### config.mk
export PLATFORM = ihp-sg13g2
export DESIGN_NAME = adder
export DESIGN_NICKNAME = d
export VERILOG_FILES = /design/src/rtl/adder.sv
export SDC_FILE = /design/constraint.sdc
export NUM_CORES = 1
export LEC_CHECK = 0
export ABC_CLOCK_PERIOD_IN_PS = 3810
export BUFFER_PORTS_ARGS = -buffer_cell sg13g2_buf_2
export CAP_MARGIN = 20
export CELL_PAD_IN_SITES_DETAIL_PLACEMENT = 1
export CELL_PAD_IN_SITES_GLOBAL_PLACEMENT = 2
export CORE_UTILIZATION = 36
export CTS_BUF_LIST = sg13g2_buf_2 sg13g2_buf_4 sg13g2_buf_8
export DETAILED_ROUTE_END_ITERATION = 8
export PLACE_DENSITY = 0.95
export SLEW_MARGIN = 20
export SYNTH_ARGS = -nofsm -noshare
export SYNTH_HDL_FRONTEND = slang
export SYNTH_SLANG_ARGS = --single-unit
### constraint.sdc
create_clock -name clk -period 3.81 [get_ports clk]
set_input_delay 0.762 -clock clk [delete_from_list [all_inputs] [get_ports clk]]
set_output_delay 0.762 -clock clk [all_outputs]
set_load 0.02 [all_outputs]
### src/rtl/adder.sv
// Registered WIDTH-bit adder with carry-in, carry-out, signed overflow and zero flags.
// The carry chain uses 4-bit carry-lookahead groups that ripple from group to group.
module adder #(
  parameter int WIDTH = 8
) (
  input  logic             clk,
  input  logic             rst,
  input  logic [WIDTH-1:0] a,
  input  logic [WIDTH-1:0] b,
  input  logic             ci,
  input  logic             in_valid,
  output logic [WIDTH-1:0] sum,
  output logic             c,
  output logic             ovf,
  output logic             zero,
  output logic             out_valid
);

  localparam int NG = WIDTH / 4;

  logic [WIDTH-1:0] gen, prop;
  logic [WIDTH-1:0] sum_next;
  logic             c_next;
  logic             c_in_msb;
  logic             carry;
  logic [3:0]       gb, pb;
  logic             c1, c2, c3;
  logic             grp_g, grp_p;

  assign gen  = a & b;
  assign prop = a ^ b;

  // Each group resolves its internal carries from its own carry-in; only the
  // group carry-out (G | P & cin) travels on to the next group.
  always_comb begin
    carry    = ci;
    sum_next = '0;
    c_in_msb = 1'b0;
    gb       = '0;
    pb       = '0;
    c1       = 1'b0;
    c2       = 1'b0;
    c3       = 1'b0;
    grp_g    = 1'b0;
    grp_p    = 1'b0;
    for (int k = 0; k < NG; k++) begin
      gb = gen[4*k +: 4];
      pb = prop[4*k +: 4];
      c1 = gb[0] | (pb[0] & carry);
      c2 = gb[1] | (pb[1] & gb[0]) | (pb[1] & pb[0] & carry);
      c3 = gb[2] | (pb[2] & gb[1]) | (pb[2] & pb[1] & gb[0])
         | (pb[2] & pb[1] & pb[0] & carry);
      grp_g = gb[3] | (pb[3] & gb[2]) | (pb[3] & pb[2] & gb[1])
            | (pb[3] & pb[2] & pb[1] & gb[0]);
      grp_p = &pb;
      sum_next[4*k +: 4] = pb ^ {c3, c2, c1, carry};
      c_in_msb = c3;
      carry    = grp_g | (grp_p & carry);
    end
    c_next = carry;
  end

  always_ff @(posedge clk or posedge rst) begin
    if (rst) begin
      sum       <= '0;
      c         <= 1'b0;
      ovf       <= 1'b0;
      zero      <= 1'b1;
      out_valid <= 1'b0;
    end else begin
      out_valid <= in_valid;
      if (in_valid) begin
        sum  <= sum_next;
        c    <= c_next;
        ovf  <= c_next ^ c_in_msb;
        zero <= (sum_next == '0);
      end
    end
  end

endmodule

-- Yosys cells after proc, flatten, opt, wreduce, memory -nomap -nowiden
Index checks and enable logic that the tools add are counted.
- register bits: 12
- input bits: 20
- output and inout bits: 12
- word-level logic and storage cells: 63
- bitwise logic cells: 55
- reduce and logical (&&, ||, !) cells: 3
- operator list (cell ; number):
    $and 1x1->1 ; 30
    $or 1x1->1 ; 20
    $and 8x8->8 ; 1
    $logic_not 8->1 ; 1
    $reduce_and 4->1 ; 2
    $xor 4x4->4 ; 2
    $xor 8x8->8 ; 1
    $xor 1x1->1 ; 1

-- Logic depth before layout (Yosys ltp)
Gate-level depths: netlist of the first run.
- depth after elaboration: 10
- mapped depth: 8
- gate-level depth less buffers: 7

-- Worst setup path after synthesis of the first run
No wires, ideal clock.
- path kind: input -> register
- start: input port b[0]
- end: register ovf
- setup time: 0.123 ns
- data arrival time: 1.713 ns
- required time: 3.687 ns
- path slack: 1.974 ns
- cell stages on the path: 7
- buffers on the path: 0
- cell sequence: o21ai_1 -> a21oi_2 -> and3_2 -> nor4_2 -> nor4_2 -> mux2_2 -> a21oi_1
- longest elaborated chain between the ends: 7
- ends and longest elaborated chain (item ; RTL line ; text):
    from (decl) ; 9 ; input logic [WIDTH-1:0] b,
    $xor 8x8->8 or $and 8x8->8 (tied branches) ; 31, 30 ;
    $reduce_and 4->1 or $and 1x1->1 (tied branches) ; 55, 54 ;
    $and 1x1->1 or $or 1x1->1 (tied branches) ; 58, 54 ;
    $or 1x1->1 (*) ; 58 ; carry = grp_g | (grp_p & carry);
    $and 1x1->1, on equally long branches ; 58, 52 ;
    $or 1x1->1, on equally long branches ; 58, 52 ;
    $xor 1x1->1 (*) ; 75 ; ovf <= c_next ^ c_in_msb;
    to (signal assigned) ; 75 ;
    to (decl) ; 14 ; output logic ovf,
Mark *: on every way between the ends. The rest lies on a longest branch, timed or not.
A chain may end at the register's enable or synchronous reset.

-- Worst setup path after layout of the first run
- start: input port a[2]
- end: register ovf
- longest elaborated chain between the ends: 9
- ends and longest elaborated chain (item ; RTL line ; text):
    from (decl) ; 8 ; input logic [WIDTH-1:0] a,
    $and 8x8->8 or $xor 8x8->8 (tied branches) ; 30, 31 ;
    $and 1x1->1, on equally long branches ; 53, 54 ;
    $or 1x1->1, or another cell as far along ; 53 ; grp_g = gb[3] | (pb[3] & gb[2]) | (pb[3] & pb[2] & gb[1])
    $or 1x1->1 or $and 1x1->1 (tied branches) ; 53, 54 ;
    $or 1x1->1 ; 54 ; | (pb[3] & pb[2] & pb[1] & gb[0]);
    $or 1x1->1 (*) ; 58 ;
    $and 1x1->1, on equally long branches ; 58, 52 ;
    $or 1x1->1, on equally long branches ; 58, 52 ;
    $xor 1x1->1 (*) ; 75 ;
Marks and branches as above.

==> qor.txt, run 1 <==
die area: 11400 sq um
HP Class: reg2reg
crit path launch type: input port
worst skew pair latency: 0.17 ns
syn_nets: 148
Residual DRC: 0
switching share of power: 24.6%
diode count: 0
H-Tree Depth: 1
Setup Fix Bufs, Post-CTS: 0
Die Wd: 107 microns
Tapcells: 0
critical path class: in2reg
vias per inst: 5.98
Longest Clk Path Bufs: 2
most common cell after layout, fill and taps aside: buf_2
clock-pin slew on the worst setup and hold paths: 0.04 ns
clock power share: 15.0%
largest net degree at the start of global routing: 9
RSZ-0062 raised after global routing: false
DIE HEIGHT: 107 microns
Critical path buffers and inverters: 2
Detail Route Antenna Nets: 0
Rel. slew slack: 88.9%
post_cts resized: 0
leak pwr: 160 nW
PortBufs: 31
crit-path cells: buf_2, buf_1, or2_2, nand3_1, a21oi_2, nor4_1, nor4_2, mux2_2, a21oi_1
total track usage: 5.00%
slowest CP cell: nor4_2
power per cell area: 165 nW/um^2
layout cell share with drive strength beyond 1: 28.8%
Core ar.: 4830 sq um
most frequent cells in the layout: buf_2, o21ai_1, dfrbpq_1
Post-Route Setup TNS: 0 ns
Final Critical Period: 1.98 ns
vias in the first global route: 1046
total gr overflow: 0
CTS tree: built
Yosys cell types: 30
delay-heaviest family, CP: simple AND/OR/NAND/NOR gates
status: completed
sequential share of power: 56.2%
nets: 185
Slew @ Worst Pin: 0.279 ns
Avg Inst Size Synth: 14.4 sq um
Internal: 0.267 mW
Critical Path End Type: register
sw power: 0.0871 mW
CP peak stage delay: 0.26 ns
Layout fillers: 369
Peak supply drop: 0.278 mV
Cells after Synth: 128
initial antenna violation count: 0
TritonCTS Buffers: 3
Ys Warns: 1
Ports: 32
Synth Flop Type: dfrbpq_1
max-slew violation count: 0
Layout Area Growth over Synthesis: 16.2%
Clock Sink Count: 12
Req. time, crit path: 3.86 ns
Comb power frac: 28.8%
placed cells: 160
final cell count without fillers: 163
Post-Syn Area: 1850 sq um
wire length per cell: 23.9 microns
Root Driver: buf_4
1st-pass router iterations: 4
hpwl dp: 3370 microns
row cnt: 18
max-fanout violation count: 0
DR vias: 975
Setup Viol. Count Final: 0
detailed-route wire length: 3890 microns
post-synthesis sequential area ratio: 31.9%
post-synthesis register bit count: 12
Final Hold Vio Count: 0
worst-path fanout max: 8
initial core utilization: 38.2%
gpl congestion: 0.498
crit path DAT: 2.03 ns
Achievable Freq: 504 MHz
initial drt markers: 38
period utilization: 52.1%
Clock Skew: 0 ns
first-pass GRT wire length: 6390 microns
Post-CTS Hold Buffers: 0
MaxCap Viol Count: 0
==> state kept, by name, summed over array words and instances, names as in the netlist <==
| signal | flops |
|---|---|
| sum | 8 |
| out_valid | 1 |
| c | 1 |
| zero | 1 |
| ovf | 1 |
==> layout make-up <==
type                       instances  area [sq um]  area share (%)
sequential                        12           588            27.4
inverter                           3          16.3           0.761
timing repair buffer              36           318            14.8
clock buffer                       3          43.5            2.03
multi-input combinational        109          1180            55.0
==> metal layers <==
metal | up-vias | wire length, microns | GRT usage [%]
Metal4 | 0 | 18 | 0
Metal5 | - | 0 | 0
Metal2 | 436 | 2280 | 13.9
Metal3 | 6 | 1590 | 6.99
Metal1 | 533 | - | -
==> cell usage after synthesis (all sizes together) (4+ instances only) <==
| cell type | count | area share [%] |
|---|---|---|
| or2 | 9 | 4.8 |
| nor2 | 11 | 4.3 |
| o21ai | 14 | 6.9 |
| mux2 | 5 | 5.0 |
| xnor2 | 9 | 7.1 |
| xor2 | 5 | 3.9 |
| dfrbpq | 12 | 32 |
| and2 | 7 | 3.4 |
| a21oi | 13 | 7.3 |
| nand2 | 9 | 3.5 |
| nand3 | 7 | 3.4 |
| buf | 4 | 3.3 |
==> worst min-delay path: cells and delay by family, from the launching register on <==
family          cells  cell delay (ns)
simple gates        1             0.04
compound gates      1             0.04
flops               1             0.18
==> power groups by stage <==
| stage | logic, mW | clock network [mW] | registers (mW) |
|---|---|---|---|
| 6_report | 0.102 | 0.0530 | 0.199 |
| 2_1_floorplan | 0.0539 | 0 | 0.212 |
| 5_1_grt | 0.113 | 0.0594 | 0.201 |
| 3_5_place_dp | 0.104 | 0 | 0.201 |
| 4_1_cts | 0.104 | 0.0544 | 0.199 |
| 3_3_place_gp | 0.0995 | 0 | 0.200 |
==> per-stage QoR <==
step | worst slack (ns) | instance area (sq um) | utilization (%) | total power [mW] | hold WS, ns
after CTS | 1.82 | 2140 | 44.4 | 0.358 | 0.301
final | 1.83 | 2140 | 44.4 | 0.354 | 0.293
after detailed placement | 1.62 | 2100 | 43.5 | 0.305 | 0.288
after global placement | 1.76 | 2100 | 43.5 | 0.300 | 0.277
after global routing | 1.70 | 2140 | 44.4 | 0.373 | 0.318
after floorplan | 1.97 | 1850 | - | 0.266 | 0.329
==> worst paths after layout <==
kind	start	to	slack, ns	cells after the start
min	c$_DFFE_PP0P_	c$_DFFE_PP0P_	0.29	2
max reg2reg	zero$_DFFE_PP1P_	zero$_DFFE_PP1P_	3.16	4
min in group asynchronous	rst	sum[4]$_DFFE_PP0P_	0.93	2
max	a[2]	ovf$_DFFE_PP0P_	1.83	9
min reg2reg	c$_DFFE_PP0P_	c$_DFFE_PP0P_	0.29	2
max in group asynchronous	rst	out_valid$_DFF_PP0_	2.65	3
==> cell families after synthesis <==
family / Yosys count / share of synthesized area (%)
AO/OA/AOI/OAI: 32 / 17.8
XOR/XNOR: 14 / 11.0
buffers and inverters: 7 / 4.23
flip-flops: 12 / 31.9
multiplexers: 5 / 5.01
AND/OR/NAND/NOR: 58 / 30.1
Note: power is estimated with default switching activity, not from simulation.
==> run 2, diff against run 1 <==
Settings changed: ABC_CLOCK_PERIOD_IN_PS 3810 to 2000, CORE_UTILIZATION 36 to 34, PLACE_DENSITY 0.95 to 0.94.
Clock period 3.81 ns to 2 ns, I/O delays scaled along.
==> run 2 against run 1 <==
  * Critical path depth fell by 1
  * Worst setup slack worse by 1.4 ns
  * Sequential power increased by 90%
  * Total power rose by 91%
  * Critical endpoint unchanged
  * Largest cell class unchanged
==> qor.txt, run 2 (synthesis results as in run 1) <==
RSZ-0062 raised after global routing: false
clock power share: 15.5% (+0.5 points)
TritonCTS Buffers: 3 (unchanged)
Setup Viol. Count Final: 0 (unchanged)
row cnt: 19 (+1)
hpwl dp: 3180 microns (-5.6%)
Residual DRC: 0 (unchanged)
Post-Route Setup TNS: 0 ns (unchanged)
max-fanout violation count: 0 (unchanged)
worst setup margin: 0.465 ns (-1.36 ns)
DIE HEIGHT: 109 microns (+1.9%)
Final Critical Period: 1.54 ns
Tapcells: 0 (unchanged)
delay-heaviest family, CP: simple AND/OR/NAND/NOR gates
largest net degree at the start of global routing: 9 (unchanged)
wire length per cell: 23.3 microns (-2.1%)
CP peak stage delay: 0.27 ns (about the same)
worst skew pair latency: 0.18 ns (about the same)
gpl congestion: 0.503 (+0.92%)
pre-CTS setup slack: 0.281 ns (-1.34 ns)
DR vias: 971 (-0.41%)
Slew @ Worst Pin: 0.287 ns (+0.00829 ns)
Clock Skew: 0 ns (unchanged)
H-Tree Depth: 1 (unchanged)
total track usage: 4.47% (-0.52 points)
critical path launch point: b[0]
detailed-route wire length: 3810 microns (-2.1%)
most frequent cells in the layout: buf_2, o21ai_1, dfrbpq_1
max reg flops: 8 (unchanged)
leak pwr: 187 nW (+17%)
r2r setup slk: 1.37 ns (-1.79 ns)
Final Hold Vio Count: 0 (unchanged)
Internal: 0.508 mW (+90%)
Critical Path End Type: register
placed cells: 160 (unchanged)
Critical path buffers and inverters: 1 (-1)
Hold Path Origin: c$_DFFE_PP0P_
status: completed
Rel. slew slack: 88.6% (-0.33 points)
Post-CTS Hold Buffers: 0 (unchanged)
most common cell after layout, fill and taps aside: buf_2
crit path DAT: 1.59 ns (-0.44 ns)
crit path launch type: input port
critical path class: in2reg
Pwr Total: 0.676 mW (+91%)
worst-path fanout max: 7 (-1)
first-pass GRT wire length: 6080 microns (-5.0%)
sequential share of power: 56.0% (-0.2 points)
Min Hold Slack: 0.303 ns (+0.00979 ns)
MaxCap Viol Count: 0 (unchanged)
initial core utilization: 35.2% (-3.0 points)
period utilization: 76.8%
Ports: 32 (unchanged)
PortBufs: 31 (unchanged)
Comb power frac: 28.5% (-0.3 points)
Die Wd: 109 microns (+1.9%)
initial drt markers: 90 (+140%)
1st-pass router iterations: 4 (unchanged)
Detail Route Antenna Nets: 0 (unchanged)
diode count: 0 (unchanged)
total gr overflow: 0 (unchanged)
sw power: 0.168 mW (+93%)
Achievable Freq: 651 MHz
Root Driver: buf_4
initial antenna violation count: 0 (unchanged)
crit-path cells: buf_2, o21ai_1, a21oi_2, and3_2, nor4_1, nor4_2, mux2_2, a21oi_1
Reg2Reg Launch Point: zero$_DFFE_PP1P_
CTS tree: built
slowest CP cell: nor4_2
Req. time, crit path: 2.06 ns (-1.80 ns)
Clock Sink Count: 12 (unchanged)
largest register by flop count: sum
post_cts resized: 0 (unchanged)
power per cell area: 315 nW/um^2 (+91%)
vias per inst: 5.96 (-0.41%)
Longest Clk Path Bufs: 2 (unchanged)
Peak supply drop: 0.785 mV (+180%)
clock-pin slew on the worst setup and hold paths: 0.04 ns (about the same)
final cell count without fillers: 163 (unchanged)
Layout Area Growth over Synthesis: 16.2% (unchanged)
vias in the first global route: 1008 (-3.6%)
Core ar.: 5240 sq um (+8.4%)
HP Class: reg2reg
Setup Fix Bufs, Post-CTS: 0 (unchanged)
switching share of power: 24.8% (+0.24 points)
nets: 185 (unchanged)
max-slew violation count: 0 (unchanged)
die area: 11800 sq um (+3.9%)
layout cell share with drive strength beyond 1: 28.8% (unchanged)
-- run 2: cell counts in the layout (fill, tap and decap cells not counted) --
Identical to the previous run, type by type.
-- run 2: area by class of cell --
class / instances / area (sq um)
fillers: 395 / 3100
repair buffers: 36 / 318
clock buffers: 3 / 43.5
multi-input cells: 109 / 1180
inverters: 3 / 16.3
flip-flops and latches: 12 / 588
-- run 2: routing by layer --
metal | global-route usage [%] | up-vias | wire length (microns) | part of all wire (%)
Metal1 | - | 533 | - | -
Metal2 | 12.7 | 426 | 2240 | 59
Metal3 | 6.12 | 12 | 1530 | 40
Metal4 | 0 | 0 | 38 | 1.0
Metal5 | 0 | - | 0 | 0
-- run 2: final timing paths --
check | end | cells past startpoint
worst max register to register | zero$_DFFE_PP1P_ | 4
max in group asynchronous | out_valid$_DFF_PP0_ | 3
worst min-delay path | c$_DFFE_PP0P_ | 2
worst min register to register | c$_DFFE_PP0P_ | 2
worst max-delay path | ovf$_DFFE_PP0P_ | 8
min in group asynchronous | sum[5]$_DFFE_PP0P_ | 2
-- run 2: power by group through the flow --
stage	clock network, mW	logic, mW	registers (mW)
after floorplan	0	0.103	0.403
after global placement	0	0.190	0.382
after detailed placement	0	0.195	0.383
after CTS	0.108	0.196	0.380
after global routing	0.115	0.212	0.382
final	0.105	0.193	0.379
-- run 2: worst min-delay path, stage by stage (launching register included) --
cell and delay (ns):
dfrbpq_1 0.18, nand2_1 0.04, o21ai_1 0.04
-- run 2: per-stage QoR --
stage / utilization, % / cell area [sq um]
after CTS: 40.9 / 2140
after global placement: 40.1 / 2100
after detailed placement: 40.1 / 2100
after floorplan: - / 1850
after global routing: 40.9 / 2140
final: 40.9 / 2140
==> run 3, diff against run 2 <==
Settings changed: ABC_AREA set to 1, ABC_CLOCK_PERIOD_IN_PS 2000 to 1300, CORE_UTILIZATION 34 to 28, PLACE_DENSITY 0.94 to 0.9.
Clock period 2 ns to 1.3 ns, I/O delays scaled along.
==> run 3 against run 2 <==
  * Synthesized cell count is 30% lower
  * Clock skew stayed put
  * Sequential share of layout area is 3.1 points higher
  * Final area is 10% lower
  * Global-route usage is 0.73 points lower
  * Die area is 8.0% lower
  * Combinational power is 49% higher
  * Critical path depth is 6 higher
  * Area after synthesis is 27% lower
==> qor.txt, run 3 <==
Clock Skew: 0 ns (unchanged)
Layout Area Growth over Synthesis: 43.5%
Core ar.: 4410 sq um (-16%)
most frequent cells in the layout: buf_2, buf_1, nand2_2
row cnt: 17 (-2)
Area contributors post-synth: dfrbpq_1, xor2_1, nand2_2
Avg Inst Size Synth: 14.9 sq um (+3.5%)
crit path launch type: input port
Detail Route Antenna Nets: 0 (unchanged)
crit path DAT: 1.33 ns (-0.26 ns)
Post-Route Setup TNS: 0 ns (unchanged)
initial core utilization: 30.4% (-4.8 points)
critical path class: in2reg
Post-Syn Area: 1340 sq um (-27%)
Peak supply drop: 1.95 mV (+150%)
post-synthesis register bit count: 12 (unchanged)
Residual DRC: 0 (unchanged)
initial drt markers: 9 (-90%)
power per cell area: 506 nW/um^2 (+61%)
most common cell in the netlist: nand2_1
Final Hold Vio Count: 0 (unchanged)
layout cell share with drive strength beyond 1: 37.9% (+9.1 points)
CTS tree: built
vias in the first global route: 759 (-25%)
worst-path fanout max: 2 (-5)
vias per inst: 4.96 (-17%)
hold depth: 2 (unchanged)
detailed-route wire length: 3070 microns (-19%)
Post-synth top cells: nand2_1, dfrbpq_1, nand2_2
Ports: 32 (unchanged)
Achievable Freq: 786 MHz
Ys Warns: 1 (unchanged)
hpwl dp: 2510 microns (-21%)
first-pass GRT wire length: 4400 microns (-28%)
Slew @ Worst Pin: 0.179 ns (-0.109 ns)
Yosys top cell by area: dfrbpq_1
die area: 10900 sq um (-8.0%)
initial antenna violation count: 0 (unchanged)
Tapcells: 0 (unchanged)
gpl congestion: 0.473 (-6.0%)
Setup Viol. Count Final: 0 (unchanged)
register cell area after layout: 588 sq um (unchanged)
most common cell after layout, fill and taps aside: buf_2
DR vias: 719 (-26%)
Final Critical Period: 1.27 ns
wire length per cell: 21.2 microns (-9.3%)
max-slew violation count: 0 (unchanged)
TritonCTS Buffers: 3 (unchanged)
Clock Sink Count: 12 (unchanged)
worst skew pair latency: 0.16 ns (-0.02 ns)
period utilization: 97.8%
Critical Path End Type: register
total gr overflow: 0 (unchanged)
leak pwr: 150 nW (-20%)
Synth Flop Type: dfrbpq_1
Yosys top cell area share: 43.8% (+12 points)
Longest Clk Path Bufs: 2 (unchanged)
diode count: 0 (unchanged)
largest net degree at the start of global routing: 9 (unchanged)
total track usage: 3.75% (-0.73 points)
Post-CTS Hold Buffers: 0 (unchanged)
area of the multi-input gates: 735 sq um (-38%)
Cells after Synth: 90 (-30%)
PortBufs: 31 (unchanged)
1st-pass router iterations: 3 (-1)
fin util: 43.7% (+2.8 points)
syn_nets: 110 (-26%)
HP Class: reg2reg
Layout fillers: 342 (-13%)
RSZ-0062 raised after global routing: true
nets: 167 (-9.7%)
clock-pin slew on the worst setup and hold paths: 0.06 ns (+0.02 ns)
Die Wd: 104 microns (-4.1%)
Root Driver: buf_2
MaxCap Viol Count: 0 (unchanged)
DIE HEIGHT: 104 microns (-4.1%)
largest register by flop count: sum
status: completed
Req. time, crit path: 1.36 ns (-0.70 ns)
max reg flops: 8 (unchanged)
Yosys cell types: 17 (-43%)
H-Tree Depth: 1 (unchanged)
r2r worst-path depth: 3 (-1)
post-synthesis sequential area ratio: 43.8% (+12 points)
max-fanout violation count: 0 (unchanged)
Rel. slew slack: 92.9% (+4.3 points)
run 3: changes by cell type after synthesis, moves of 5 or more:
cell / previous run / this run
xor2_1: 5 / 10
xnor2_1: 9 / 2
and2_1: 7 / 0
or2_1: 5 / 0
o21ai_1: 14 / 3
nand2_2: 0 / 11
nand2_1: 9 / 15
run 3: metal layers:
| metal | vias up | track usage [%] | wire length (microns) |
|---|---|---|---|
| Metal1 | 400 | - | - |
| Metal2 | 308 | 9.87 | 1820 |
| Metal3 | 11 | 4.95 | 1130 |
| Metal4 | 0 | 0.947 | 124 |
| Metal5 | - | 0 | 0 |
run 3: cell families after synthesis:
group | Yosys count | share of synthesized area, %
simple gates | 45 | 28.9
xor+xnor | 12 | 13.0
flops | 12 | 43.8
compound gates | 9 | 6.08
buf+inv | 9 | 4.19
mux | 3 | 4.05
run 3: path summary, 6_finish.rpt:
check / start / endpoint / slack (ns)
worst max-delay path: b[0] / zero$_DFFE_PP1P_ / 0.03
worst max register to register: zero$_DFFE_PP1P_ / zero$_DFFE_PP1P_ / 0.84
max in group asynchronous: rst / sum[5]$_DFFE_PP0P_ / 0.63
min in group asynchronous: rst / out_valid$_DFF_PP0_ / 0.43
worst min register to register: c$_DFFE_PP0P_ / c$_DFFE_PP0P_ / 0.31
worst min-delay path: c$_DFFE_PP0P_ / c$_DFFE_PP0P_ / 0.31
run 3: worst max-delay path, cell delays in order:
cell,delay [ns]
buf_16,0.06
nor2_2,0.06
o21ai_1,0.08
nand2_1,0.06
nand2_2,0.06
buf_1,0.08
xor2_1,0.10
inv_1,0.05
nand3_1,0.09
nor3_1,0.11
nor2b_1,0.14
nand2_2,0.07
nor3_2,0.07
nor2b_1,0.04
run 3: through the flow:
step | power, mW | std cells | setup slack (ns) | instance area (sq um) | hold WS, ns
floorplan | 0.721 | 90 | 0.0195 | 1340 | 0.292
global placement | 0.830 | 136 | -0.115 | 1730 | 0.280
detailed placement | 0.843 | 136 | -0.164 | 1730 | 0.288
CTS | 0.951 | 139 | 0.0152 | 1760 | 0.308
global route | 1.02 | 145 | -0.0792 | 1930 | 0.334
finish | 0.976 | 145 | 0.0284 | 1930 | 0.308
run 3: layout make-up:
| type | count | share of cell area (%) |
|---|---|---|
| Sequential cell | 12 | 30.5 |
| Multi-Input combinational cell | 69 | 38.1 |
| Inverter | 8 | 2.54 |
| Clock buffer | 3 | 1.41 |
| Timing Repair Buffer | 53 | 27.4 |
run 3: where the power goes:
group	switching, mW	total, mW	internal, mW
combinational	0.151	0.288	0.137
sequential	0.0182	0.575	0.557
clock	0.0666	0.113	0.0460
run 3: repair_timing:
action                                  4_1_cts  5_1_grt
gates resized for setup                       0       13
setup buffers                                 0        6
endpoints found under the setup margin        0        5
